--- src/rtl/seven_segment_scan_decoder.sv ---
// seven_segment_scan_decoder
//
// Watches a time-multiplexed seven-segment display bus and turns it back into
// hex nibbles. Each {dig_en, seg_in} combination has to stay put for
// STABLE_CYCLES edges before it is committed. A commit decodes the segment
// pattern into the nibble slot selected by the one-hot digit enable.
// frame_done pulses once every digit has been committed since the previous
// pulse.
//
// Parameters:
//   DIGITS         number of multiplexed digits (value_out is 4*DIGITS wide)
//   STABLE_CYCLES  edges the bus must hold unchanged before a capture (>= 2)
//   ACTIVE_LOW_SEG 1 = segment lines are active low and are inverted before decode
//
// Ports:
//   clk          system clock
//   rst          synchronous active-high reset
//   seg_in       segment lines {g,f,e,d,c,b,a}
//   dig_en       digit enables, active high, one-hot or zero
//   err_clr      clears the sticky error flag
//   value_out    decoded nibbles, digit i at [4i+3:4i]
//   digit_valid  bit i set while nibble i holds a validly decoded pattern
//   frame_done   one-cycle pulse after every digit has been captured
//   error        sticky: invalid pattern or multi-hot dig_en committed

module seven_segment_scan_decoder #(
  parameter int DIGITS         = 4,
  parameter int STABLE_CYCLES  = 4,
  parameter bit ACTIVE_LOW_SEG = 1'b0
) (
  input  logic                  clk,
  input  logic                  rst,
  input  logic [6:0]            seg_in,
  input  logic [DIGITS-1:0]     dig_en,
  input  logic                  err_clr,
  output logic [4*DIGITS-1:0]   value_out,
  output logic [DIGITS-1:0]     digit_valid,
  output logic                  frame_done,
  output logic                  error
);

  localparam int SW = DIGITS + 7;
  localparam int CW = $clog2(STABLE_CYCLES + 1);
  localparam logic [CW-1:0] CNT_MAX    = CW'(STABLE_CYCLES);
  localparam logic [CW-1:0] CNT_COMMIT = CW'(STABLE_CYCLES - 1);

  typedef enum logic {COLLECT = 1'b0} frame_state_t;

  // Returns {valid, nibble} for a segment pattern (bit 0 = a, bit 6 = g).
  function automatic logic [4:0] decode(input logic [6:0] s);
    logic [4:0] r;
    case (s)
      7'h3F:   r = {1'b1, 4'h0};
      7'h06:   r = {1'b1, 4'h1};
      7'h5B:   r = {1'b1, 4'h2};
      7'h4F:   r = {1'b1, 4'h3};
      7'h66:   r = {1'b1, 4'h4};
      7'h6D:   r = {1'b1, 4'h5};
      7'h7D:   r = {1'b1, 4'h6};
      7'h07:   r = {1'b1, 4'h7};
      7'h7F:   r = {1'b1, 4'h8};
      7'h6F:   r = {1'b1, 4'h9};
      7'h77:   r = {1'b1, 4'hA};
      7'h7C:   r = {1'b1, 4'hB};
      7'h39:   r = {1'b1, 4'hC};
      7'h5E:   r = {1'b1, 4'hD};
      7'h79:   r = {1'b1, 4'hE};
      7'h71:   r = {1'b1, 4'hF};
      default: r = 5'b0_0000;
    endcase
    return r;
  endfunction

  // ---------------------------------------------------------------------------
  // Sampling / stability counter
  // ---------------------------------------------------------------------------
  logic [SW-1:0]     sample_in;
  logic [SW-1:0]     s_reg;
  logic [CW-1:0]     cnt_reg;
  logic              same;
  logic              commit;

  assign sample_in = {dig_en, seg_in};
  assign same      = (sample_in == s_reg);
  // cnt saturates at STABLE_CYCLES, so the commit value is passed only once per
  // stable period.
  assign commit    = same && (cnt_reg == CNT_COMMIT);

  always_ff @(posedge clk) begin
    if (rst) begin
      s_reg   <= '0;
      cnt_reg <= '0;
    end else begin
      s_reg <= sample_in;
      if (!same) begin
        cnt_reg <= '0;
      end else if (cnt_reg != CNT_MAX) begin
        cnt_reg <= cnt_reg + 1'b1;
      end
    end
  end

  // ---------------------------------------------------------------------------
  // Classification of the committed sample. At a commit the live input equals
  // s_reg, so the registered copy is decoded to keep input pins off the path.
  // ---------------------------------------------------------------------------
  logic [DIGITS-1:0] s_dig;
  logic [6:0]        s_seg;
  logic [6:0]        seg_eff;
  logic [4:0]        dec;
  logic              pat_valid;
  logic [3:0]        pat_nibble;
  logic              dig_zero;
  logic              dig_multi;
  logic              dig_onehot;
  logic              commit_onehot;
  logic              error_set;

  assign s_dig      = s_reg[SW-1:7];
  assign s_seg      = s_reg[6:0];
  assign seg_eff    = ACTIVE_LOW_SEG ? ~s_seg : s_seg;
  assign dec        = decode(seg_eff);
  assign pat_valid  = dec[4];
  assign pat_nibble = dec[3:0];

  // Clearing the lowest set bit leaves something only when two or more bits are set.
  assign dig_zero      = (s_dig == '0);
  assign dig_multi     = ((s_dig & (s_dig - 1'b1)) != '0);
  assign dig_onehot    = !dig_zero && !dig_multi;
  assign commit_onehot = commit && dig_onehot;
  assign error_set     = commit && (dig_multi || (dig_onehot && !pat_valid));

  // ---------------------------------------------------------------------------
  // Per-digit nibble and valid storage
  // ---------------------------------------------------------------------------
  generate
    for (genvar gi = 0; gi < DIGITS; gi++) begin : g_digit
      logic [3:0] nibble_reg;
      logic       valid_reg;

      always_ff @(posedge clk) begin
        if (rst) begin
          nibble_reg <= '0;
          valid_reg  <= 1'b0;
        end else if (commit_onehot && s_dig[gi]) begin
          // An invalid pattern keeps the old nibble but drops its valid flag.
          valid_reg <= pat_valid;
          if (pat_valid) begin
            nibble_reg <= pat_nibble;
          end
        end
      end

      assign value_out[4*gi +: 4] = nibble_reg;
      assign digit_valid[gi]      = valid_reg;
    end
  endgenerate

  // ---------------------------------------------------------------------------
  // Frame tracking FSM
  // ---------------------------------------------------------------------------
  frame_state_t      state_reg;
  frame_state_t      state_next;
  logic [DIGITS-1:0] seen_mask_reg;
  logic [DIGITS-1:0] seen_mask_next;
  logic [DIGITS-1:0] seen_merged;
  logic              frame_done_reg;
  logic              frame_done_next;

  always_ff @(posedge clk) begin
    if (rst) begin
      state_reg      <= COLLECT;
      seen_mask_reg  <= '0;
      frame_done_reg <= 1'b0;
    end else begin
      state_reg      <= state_next;
      seen_mask_reg  <= seen_mask_next;
      frame_done_reg <= frame_done_next;
    end
  end

  always_comb begin
    state_next = state_reg;
    case (state_reg)
      COLLECT: state_next = COLLECT;
      default: state_next = COLLECT;
    endcase
  end

  always_comb begin
    seen_mask_next  = seen_mask_reg;
    frame_done_next = 1'b0;
    seen_merged     = seen_mask_reg | s_dig;
    case (state_reg)
      COLLECT: begin
        if (commit_onehot) begin
          // Completing the set emits the pulse and starts the next frame empty.
          if (seen_merged == {DIGITS{1'b1}}) begin
            seen_mask_next  = '0;
            frame_done_next = 1'b1;
          end else begin
            seen_mask_next = seen_merged;
          end
        end
      end
      default: begin
        seen_mask_next  = '0;
        frame_done_next = 1'b0;
      end
    endcase
  end

  assign frame_done = frame_done_reg;

  // ---------------------------------------------------------------------------
  // Sticky error: a new error wins over a simultaneous clear.
  // ---------------------------------------------------------------------------
  logic error_reg;

  always_ff @(posedge clk) begin
    if (rst) begin
      error_reg <= 1'b0;
    end else if (error_set) begin
      error_reg <= 1'b1;
    end else if (err_clr) begin
      error_reg <= 1'b0;
    end
  end

  assign error = error_reg;

endmodule

--- config.mk ---
export PLATFORM = asap7
export DESIGN_NAME = seven_segment_scan_decoder
export DESIGN_NICKNAME = d
export VERILOG_FILES = /design/src/rtl/seven_segment_scan_decoder.sv
export SDC_FILE = /design/constraint.sdc
export NUM_CORES = 1
export LEC_CHECK = 0
export BUFFER_PORTS_ARGS = -buffer_cell BUFx2_ASAP7_75t_R
export CORE_UTILIZATION = 64
export CORNER = TC
export CTS_BUF_LIST = BUFx4_ASAP7_75t_R BUFx8_ASAP7_75t_R
export DETAILED_ROUTE_END_ITERATION = 10
export PLACE_DENSITY = 0.95
export SYNTH_ARGS = -nofsm -noshare
export SYNTH_HDL_FRONTEND = slang
export SYNTH_SLANG_ARGS = --single-unit
--- constraint.sdc ---
# times in ps, capacitances in fF
create_clock -name clk -period 570 [get_ports clk]
set_input_delay 114 -clock clk [delete_from_list [all_inputs] [get_ports clk]]
set_output_delay 114 -clock clk [all_outputs]
set_load 2 [all_outputs]
==> results of run 1 <==
==> worst register-to-register path, stage delays in order, from the launching register on <==
cell and delay [ps]:
DFFHQNx1 94, XNOR2x2 51, OR5x1 50, OR5x1 85, OR2x2 49, AO21x1 30, AO22x2 28
==> synthesized netlist by cell type <==
cell type,instances
NOR2x1,30
XNOR2x1,4
OAI21x1,3
AO21x1,9
AOI21x1,9
OR5x1,4
OA21x2,2
OR2x6,3
AO21x2,12
DFFHQNx1,40
OR3x1,6
AO222x2,1
OAI22x1,1
XNOR2x2,5
AND2x2,17
OR4x1,3
XOR2x2,4
NOR3x1,1
AOI211x1,3
BUFx3,2
INVx1,36
OA211x2,12
AND3x1,8
AO22x2,4
BUFx6f,3
MAJx2,1
AO31x2,1
OA31x2,3
BUFx2,12
OR2x2,5
AND4x1,3
NAND2x1,8
AND5x1,5
==> report_power, final <==
group	leakage [nW]	internal [mW]	switching [mW]	total, mW
Sequential	8.84	0.0833	0.00344	0.0867
Combinational	24.4	0.00747	0.00686	0.0144
Clock	0.938	0.0226	0.0263	0.0489
Total	34.2	0.113	0.0366	0.150
==> metal layers <==
metal,global-route usage,wire (microns),up-vias
M4,0.0295,51,20
M1,-,-,916
M3,0.159,257,114
M5,0.0258,15,0
M7,0,0,-
M6,0,0,0
M2,0.168,195,1114
==> cell families after synthesis <==
| logic type | after synthesis |
|---|---|
| adder cells (fa/ha/maj) | 1 |
| XOR/XNOR | 13 |
| buffers and inverters | 53 |
| AO/OA/AOI/OAI | 60 |
| flip-flops | 40 |
| AND/OR/NAND/NOR | 93 |
==> area by class of cell <==
type	count	share of cell area
Clock buffer	6	0.0187
Clock inverter	2	0.00318
Inverter	36	0.0430
Multi-Input combinational cell	167	0.503
Sequential cell	40	0.318
Tap cell	52	0.0414
Timing Repair Buffer	36	0.0721
==> path summary, 6_finish.rpt <==
check                                                    from  cells past startpoint  slack, ps                                    end
worst min register to register  seen_mask_reg[2]$_SDFFE_PP0P_                      1         53          seen_mask_reg[2]$_SDFFE_PP0P_
worst max register to register            s_reg[6]$_SDFF_PP0_                      6        180  g_digit[0].nibble_reg[3]$_SDFFE_PP0P_
worst min-delay path            seen_mask_reg[2]$_SDFFE_PP0P_                      1         53          seen_mask_reg[2]$_SDFFE_PP0P_
worst max-delay path                      s_reg[6]$_SDFF_PP0_                      6        180  g_digit[0].nibble_reg[3]$_SDFFE_PP0P_
==> through the flow <==
stage,utilization,setup WS (ps),instances
final,0.732,180,339
after detailed placement,0.716,156,331
after global routing,0.732,175,339
after global placement,0.716,161,331
after CTS,0.732,181,339
after floorplan,-,206,260
==> qor.yml, run 1 <==
regArea_sq_um: 11.7
yosys.area.top_type: "DFFHQNx1"
cts_root_buf: "BUFx4"
synth_nets: 274
die-area_sq_um: 84.6
skew_ps: 3.52
synth_xor_area_frac: 0.0646
power-per-cell-area_nw_per_um2: 4090
cts.sinks: 40
diodes: 0
grt_max_degree: 26
cts_tree: "done"
place.gp.congestion: 0.525
yosys.area_share.simple: 0.266
grt_usage: 0.0786
syn_to_final_growth_pct: 10.5
hpwl_microns: 419
worstPathMaxFanout: 11
multi_input_area_sq_um: 18.4
viasPerCell: 6.38
whs_ps: 53.4
clockBufferDepth: 2
grt_overflow_total: 0
worstPathCellList: "XNOR2x2, OR5x1, OR5x1, OR2x2, AO21x1, AO22x2"
required_ps: 622
vias: 2164
postCtsHoldBufs: 0
min_period_over_period: 0.685
drtIter0Drc: 42
synth_compound_area_frac: 0.221
max_cap_violations: 0
netlist_area_sq_um: 33.2
start_util: 0.663
worst_pin_slew_ps: 147
synth_seq_cells: 40
die_x_microns: 9.20
critPathMaxStageDelay_ps: 94
arrival_ps: 442
p_leak_nw: 34.2
synth_top_area_frac: 0.352
timing.hold.worst.class: "flip-flop to flip-flop"
firstDrtPassIters: 3
synth.distinct_cells: 33
synthAdderAreaFrac: 0.00396
start_kind: "flip-flop"
synthTopCellsByArea: "DFFHQNx1 (35%), NOR2x1 (7.9%), INVx1 (4.7%), AND2x2 (4.5%), OA211x2 (4.2%)"
grt_pass1_vias: 2025
wirelength_microns: 519
ir_drop_mv: 0.991
status: "completed"
cts_setup_buffers: 0
tns_ps: 0
slew_viol_final: 0
ys_seq_area_frac: 0.352
finalHoldViolations: 0
avgRoutedWirePerCell_microns: 1.53
cts_resized: 0
slew_headroom: 0.541
fill_cells: 260
postRouteAntennaNets: 0
io_pins: 36
drive_gt1_frac: 0.397
synth_cells: 260
cts_buffers: 5
place_area_sq_um: 35.8
fp.dieH_microns: 9.20
cts.clk_slew.worst_paths_ps: 24
syn_area_per_cell_sq_um: 0.128
rsz0062_at_grt: "false"
final_common_cell: "DFFHQNx1"
htree_levels: 2
largest_reg_flops: 16
path_buf_inv: 0
synth_comb_area_leader: "simple AND/OR/NAND/NOR gates"
clock_latency_ps: 56
drc_errors: 0
fin_area_sq_um: 36.6
period_minus_slack_ps: 390
fmax_mhz: 2560
synth_warnings: 1
grt_pass1_wl_microns: 874
cp_common_cell: "OR5x1"
layout_common_cells: "DFFHQNx1 (40), INVx1 (36), BUFx2 (35)"
cp-end-kind: "flip-flop"
finalNetCount: 300
worstSetupPathType: "flip-flop to flip-flop"
power_mw: 0.150
row_count: 26
setup_viol: 0
crit_family: "simple AND/OR/NAND/NOR gates"
core_sq_um: 50.0
portBuffers: 35
slowest_stage: "DFFHQNx1"
No activity file was read; power rests on OpenSTA's default activity.
==> run 2: changes to the inputs <==
--- a/config.mk
+++ b/config.mk
@@ -6,11 +6,11 @@
 export NUM_CORES = 1
 export LEC_CHECK = 0
 export BUFFER_PORTS_ARGS = -buffer_cell BUFx2_ASAP7_75t_R
-export CORE_UTILIZATION = 64
+export CORE_UTILIZATION = 59
 export CORNER = TC
 export CTS_BUF_LIST = BUFx4_ASAP7_75t_R BUFx8_ASAP7_75t_R
 export DETAILED_ROUTE_END_ITERATION = 10
-export PLACE_DENSITY = 0.95
+export PLACE_DENSITY = 0.89
 export SYNTH_ARGS = -nofsm -noshare
 export SYNTH_HDL_FRONTEND = slang
 export SYNTH_SLANG_ARGS = --single-unit
==> constraint.sdc (replaced) <==
# times in ps, capacitances in fF
create_clock -name clk -period 370 [get_ports clk]
set_input_delay 74 -clock clk [delete_from_list [all_inputs] [get_ports clk]]
set_output_delay 74 -clock clk [all_outputs]
set_load 2 [all_outputs]
==> run 2 against run 1 <==
Effect of this change:
- final area is 2.3% higher
- sequential share of layout area is 0.73 points lower
- die area is 6.6% higher
- cell count is 3.5% higher
- maximum frequency is 15% higher
- first-iteration DRC count is 43% higher
- clock skew is 0.054 ps higher
- core utilization is 4.2 points lower
- sequential power is 50% higher
- flip-flop and latch count stayed put
- wire length is 3.9% higher
- critical path type unchanged
==> qor.yml, run 2 (synthesized netlist as in run 1, its figures left out) <==
status: "completed"
wirelength_microns: 539
cts_root_buf: "BUFx4"
clockBufferDepth: 2
layout_common_cells: "DFFHQNx1 (40), INVx1 (36), BUFx2 (35)"
clock_latency_ps: 57
finalNetCount: 310
start_util: 0.610
required_ps: 424
cts_tree: "done"
grt_pass1_vias: 2110
start_kind: "flip-flop"
htree_levels: 2
place.gp.congestion: 0.517
finalHoldViolations: 0
holdPathEnd: "s_reg[7]$_SDFF_PP0_"
setup_viol: 0
rsz0062_at_grt: "false"
slew_viol_final: 0
arrival_ps: 394
cts.clk_slew.worst_paths_ps: 25
min_from: "dig_en[0]"
whs_ps: 36.5
skew_ps: 3.58
final_common_cell: "DFFHQNx1"
cts_resized: 0
vias: 2259
io_pins: 36
drc_errors: 0
portBuffers: 35
worst_pin_slew_ps: 106
grt_overflow_total: 0
wl_m3_microns: 267
avgRoutedWirePerCell_microns: 1.54
fp.dieH_microns: 9.50
slew_headroom: 0.669
drtIter0Drc: 60
postCtsHoldBufs: 0
wl_m2_microns: 198
firstDrtPassIters: 2
grt_usage: 0.0785
cts_buffers: 5
syn_to_final_growth_pct: 13.1
ir_drop_mv: 2.04
hpwl_microns: 434
die_x_microns: 9.50
cts.sinks: 40
viasPerCell: 6.44
row_count: 27
grt_max_degree: 25
power_mw: 0.229
rrSetupSlack_ps: 30
diodes: 0
drive_gt1_frac: 0.418
core_sq_um: 54.3
cts_setup_buffers: 0
timing.hold.worst.class: "primary input to flip-flop"
worstSetupPathType: "flip-flop to flip-flop"
p_leak_nw: 35.4
top_layer: "M5"
grt_pass1_wl_microns: 914
largest_reg_flops: 16
timing.rr.start: "s_reg[5]$_SDFF_PP0_"
rr_endpoint: "g_digit[3].nibble_reg[3]$_SDFFE_PP0P_"
fill_cells: 286
worstPathMaxFanout: 11
power-per-cell-area_nw_per_um2: 6120
postRouteAntennaNets: 0
min_period_over_period: 0.918
hold_depth: 2
die-area_sq_um: 90.2
wl_m4_microns: 64
cp-end-kind: "flip-flop"
max_cap_violations: 0
fmax_mhz: 2940
reg2reg_depth: 6
tns_ps: 0
period_minus_slack_ps: 340
[run 2: cell types whose count changed in the layout (fill, tap and decap cells not counted)]
| cell | change |
|---|---|
| BUFx3 | +10 |
| BUFx8 | -1 |
| INVx2 | -1 |
| INVx3 | +1 |
| INVx4 | +1 |
[run 2: routing by layer]
layer  up-vias  GRT usage
M1         937          -
M2        1187      0.163
M3         121      0.161
M4          14     0.0358
M5           0     0.0206
M6           0          0
M7           -          0
[run 2: final cells by class]
type	count	area (sq um)	share of cell area
well taps	54	1.57	0.0420
clock inverters	3	0.219	0.00583
clock buffers	5	0.510	0.0136
inverters	36	1.57	0.0420
multi-input cells	167	18.4	0.492
repair buffers	46	3.51	0.0937
flip-flops and latches	40	11.7	0.311
[run 2: how the worst max path moves through the flow]
stage | endpoint | cells after the start | slack [ps] | from
2_1_floorplan | g_digit[1].valid_reg$_SDFFE_PP0P_ | 7 | 46 | seg_in[6]
3_5_place_dp | g_digit[3].nibble_reg[3]$_SDFFE_PP0P_ | 7 | 3 | seg_in[6]
5_1_grt | g_digit[3].nibble_reg[3]$_SDFFE_PP0P_ | 6 | 23 | s_reg[5]$_SDFF_PP0_
3_3_place_gp | g_digit[3].nibble_reg[3]$_SDFFE_PP0P_ | 7 | 5 | seg_in[6]
4_1_cts | g_digit[3].nibble_reg[3]$_SDFFE_PP0P_ | 6 | 31 | s_reg[5]$_SDFF_PP0_
6_report | g_digit[3].nibble_reg[3]$_SDFFE_PP0P_ | 6 | 30 | s_reg[5]$_SDFF_PP0_
[run 2: power breakdown]
part           internal (mW)  switching, mW
clock network         0.0276         0.0441
logic                 0.0133         0.0140
registers              0.128        0.00218
[run 2: metrics by stage]
step,area (sq um),util,worst slack (ps),std cells
after detailed placement,36.8,0.677,2.80,343
after global routing,37.5,0.690,22.8,351
after CTS,37.5,0.690,30.6,351
final,37.5,0.690,30.4,351
after floorplan,33.2,-,46.5,260
after global placement,36.8,0.677,5.41,343
[run 2: worst max-delay path, cell delays in order (launching register included)]
cell	delay, ps
DFFHQNx1	89
XOR2x2	48
NAND2x1	12
OR5x1	83
OR2x6	42
AO21x2	33
AO22x2	29
==> run 3: changes to the inputs <==
==> config.mk (replaced) <==
export PLATFORM = asap7
export DESIGN_NAME = seven_segment_scan_decoder
export DESIGN_NICKNAME = d
export VERILOG_FILES = /design/src/rtl/seven_segment_scan_decoder.sv
export SDC_FILE = /design/constraint.sdc
export NUM_CORES = 1
export LEC_CHECK = 0
export ABC_AREA = 1
export CELL_PAD_IN_SITES_DETAIL_PLACEMENT = 1
export CELL_PAD_IN_SITES_GLOBAL_PLACEMENT = 2
export CORE_UTILIZATION = 43
export CORNER = TC
export CTS_BUF_LIST = BUFx4_ASAP7_75t_R BUFx8_ASAP7_75t_R
export DETAILED_ROUTE_END_ITERATION = 10
export DONT_BUFFER_PORTS = 1
export PLACE_DENSITY = 0.9
export SYNTH_ARGS = -nofsm -noshare
export SYNTH_HDL_FRONTEND = slang
export SYNTH_SLANG_ARGS = --single-unit
==> run 3 against run 2 <==
Effect of this change:
- via count increased by 5.4%
- global-route usage shrank 1.3 points
- first-iteration DRC count shrank 52%
- count of clock-buffer cells in the layout did not move
- clock power decreased by 2%
- clock skew shrank 0.42 ps
- sequential power about the same
- hold slack lost 28 ps
- flip-flop and latch count did not move
- critical endpoint is now g_digit[2].valid_reg$_SDFFE_PP0P_
- largest power group unchanged
==> qor.yml, run 3 <==
cp_common_cell: "NOR2x1"
min_from: "rst"
grt_max_degree: 21
synth_seq_cells: 40
cts.clk_slew.worst_paths_ps: 27
firstDrtPassIters: 3
cts_root_buf: "BUFx4"
slew_viol_final: 0
grt_pass1_vias: 2417
synth_cells: 315
synthTopCellsByArea: "DFFHQNx1 (29%), NAND3x1 (9.5%), AOI21x1 (6.1%), NAND2x1 (5.6%), NOR2x1 (5.4%)"
postCtsHoldBufs: 0
slew_headroom: 0.614
netlist_area_sq_um: 40.4
critPathMaxStageDelay_ps: 74
hold_depth: 1
final_common_cell: "INVx1"
portBuffers: 0
avgRoutedWirePerCell_microns: 1.87
max_cap_violations: 0
cts_buffers: 5
syn_to_final_growth_pct: 3.75
status: "completed"
synth_top_area_frac: 0.288
synth_most_common_cell: "INVx1"
htree_levels: 2
grt_usage: 0.0657
period_minus_slack_ps: 340
diodes: 0
postRouteAntennaNets: 0
start_kind: "flip-flop"
required_ps: 425
io_pins: 36
grt_overflow_total: 0
cts_setup_buffers: 0
ys.flop_type: "DFFHQNx1"
reg2reg_depth: 10
power-per-cell-area_nw_per_um2: 5720
synthArstFlopShare: 0
timing.rr.start: "s_reg[2]$_SDFF_PP0_"
place.gp.congestion: 0.530
finalNetCount: 324
synth.top_cells.by_count: "INVx1 (47), DFFHQNx1 (40), NAND2x1 (26)"
cts.sinks: 40
syn_area_per_cell_sq_um: 0.128
ys_seq_area_frac: 0.288
largest_reg_flops: 16
p_leak_nw: 33.5
wirelength_microns: 709
slowest_stage: "DFFHQNx1"
skew_ps: 3.16
grt_pass1_wl_microns: 1160
hpwl_microns: 588
start_util: 0.443
fp.dieH_microns: 11.7
synth.distinct_cells: 32
finalHoldViolations: 0
finish.utilization: 0.459
cts_tree: "done"
arrival_ps: 395
path_buf_inv: 2
cp-end-kind: "flip-flop"
worst_pin_slew_ps: 123
timing.hold.worst.class: "primary input to flip-flop"
yosys.area.top_type: "DFFHQNx1"
layout_common_cells: "INVx1 (47), DFFHQNx1 (40), NAND2x1 (26)"
fmax_mhz: 2940
core_sq_um: 91.3
worstPathMaxFanout: 20
worstPathCellList: "NOR2x1, INVx1, NOR2x1, INVx1, OAI21x1, NOR2x1, NAND3x1, NOR2x2, NOR2x1, OA21x2"
clock_latency_ps: 56
drc_errors: 0
row_count: 35
synth_warnings: 1
rrSetupSlack_ps: 30
holdPathEnd: "g_digit[0].nibble_reg[3]$_SDFFE_PP0P_"
fin_cells: 380
clockBufferDepth: 2
fill_cells: 604
worstSetupPathType: "flip-flop to flip-flop"
setup_viol: 0
die-area_sq_um: 137
post-place-cells: 373
ir_drop_mv: 1.80
min_period_over_period: 0.920
rr_endpoint: "g_digit[2].valid_reg$_SDFFE_PP0P_"
drive_gt1_frac: 0.258
tns_ps: 0
synth_nets: 329
die_x_microns: 11.7
crit_family: "simple AND/OR/NAND/NOR gates"
vias: 2380
rsz0062_at_grt: "false"
cts_resized: 0
viasPerCell: 6.26
drtIter0Drc: 29
==> run 3: cell count changes after synthesis, moves of 11 or more <==
cell / change
AO21x2: -11
OAI21x1: +14
NAND3x1: +24
INVx1: +11
NAND2x1: +18
OA211x2: -11
AOI21x1: +12
==> run 3: power by group <==
group          switching (mW)  leakage, nW  internal [mW]
Clock                  0.0438        0.750         0.0266
Sequential            0.00415         8.84          0.128
Combinational          0.0218         23.9         0.0153
Total                  0.0698         33.5          0.170
==> run 3: stage by stage <==
step | instance area (sq um) | power, mW | worst slack (ps) | hold WS [ps]
final | 41.9 | 0.240 | 29.5 | 8.93
after global routing | 41.9 | 0.245 | 11.5 | 8.59
after CTS | 41.9 | 0.241 | 29.5 | 10.1
after detailed placement | 41.3 | 0.175 | 29.4 | 54.4
after global placement | 41.3 | 0.175 | 35.2 | 53.7
after floorplan | 40.4 | 0.175 | 70.8 | 52.4
==> run 3: layout make-up <==
class | instances | area, sq um | area share
repair buffers | 3 | 0.262 | 0.00626
well taps | 70 | 2.04 | 0.0487
flip-flops and latches | 40 | 11.7 | 0.278
inverters | 49 | 2.19 | 0.0521
clock buffers | 5 | 0.510 | 0.0122
multi-input cells | 211 | 25.1 | 0.599
clock inverters | 2 | 0.146 | 0.00348
==> run 3: logic make-up after synthesis <==
kind of cell              count (synthesis)  synth area share
buffers and inverters                    64            0.0898
AOI/OAI and AO/OA                        55             0.158
DFF                                      40             0.288
and+or+nand+nor                         139             0.397
xor gates and xnor gates                 17            0.0674
==> run 3: how the worst max path moves through the flow <==
stage / from / endpoint / slack [ps] / cells after the start
after floorplan: s_reg[1]$_SDFF_PP0_ / g_digit[0].valid_reg$_SDFFE_PP0P_ / 71 / 10
after global placement: s_reg[5]$_SDFF_PP0_ / g_digit[3].valid_reg$_SDFFE_PP0P_ / 35 / 9
after detailed placement: s_reg[1]$_SDFF_PP0_ / g_digit[2].valid_reg$_SDFFE_PP0P_ / 29 / 10
after CTS: s_reg[2]$_SDFF_PP0_ / g_digit[3].valid_reg$_SDFFE_PP0P_ / 30 / 10
after global routing: s_reg[2]$_SDFF_PP0_ / g_digit[2].valid_reg$_SDFFE_PP0P_ / 12 / 10
final: s_reg[2]$_SDFF_PP0_ / g_digit[2].valid_reg$_SDFFE_PP0P_ / 30 / 10
==> run 3: per-layer routing <==
layer	global-route usage	routed length [microns]	vias to the layer above	part of all wire
M7	0	0	-	0
M6	0	0	0	0
M5	0.0143	18	0	0.025
M4	0.0285	66	14	0.093
M3	0.139	358	94	0.50
M2	0.136	266	1289	0.38
M1	-	-	983	-
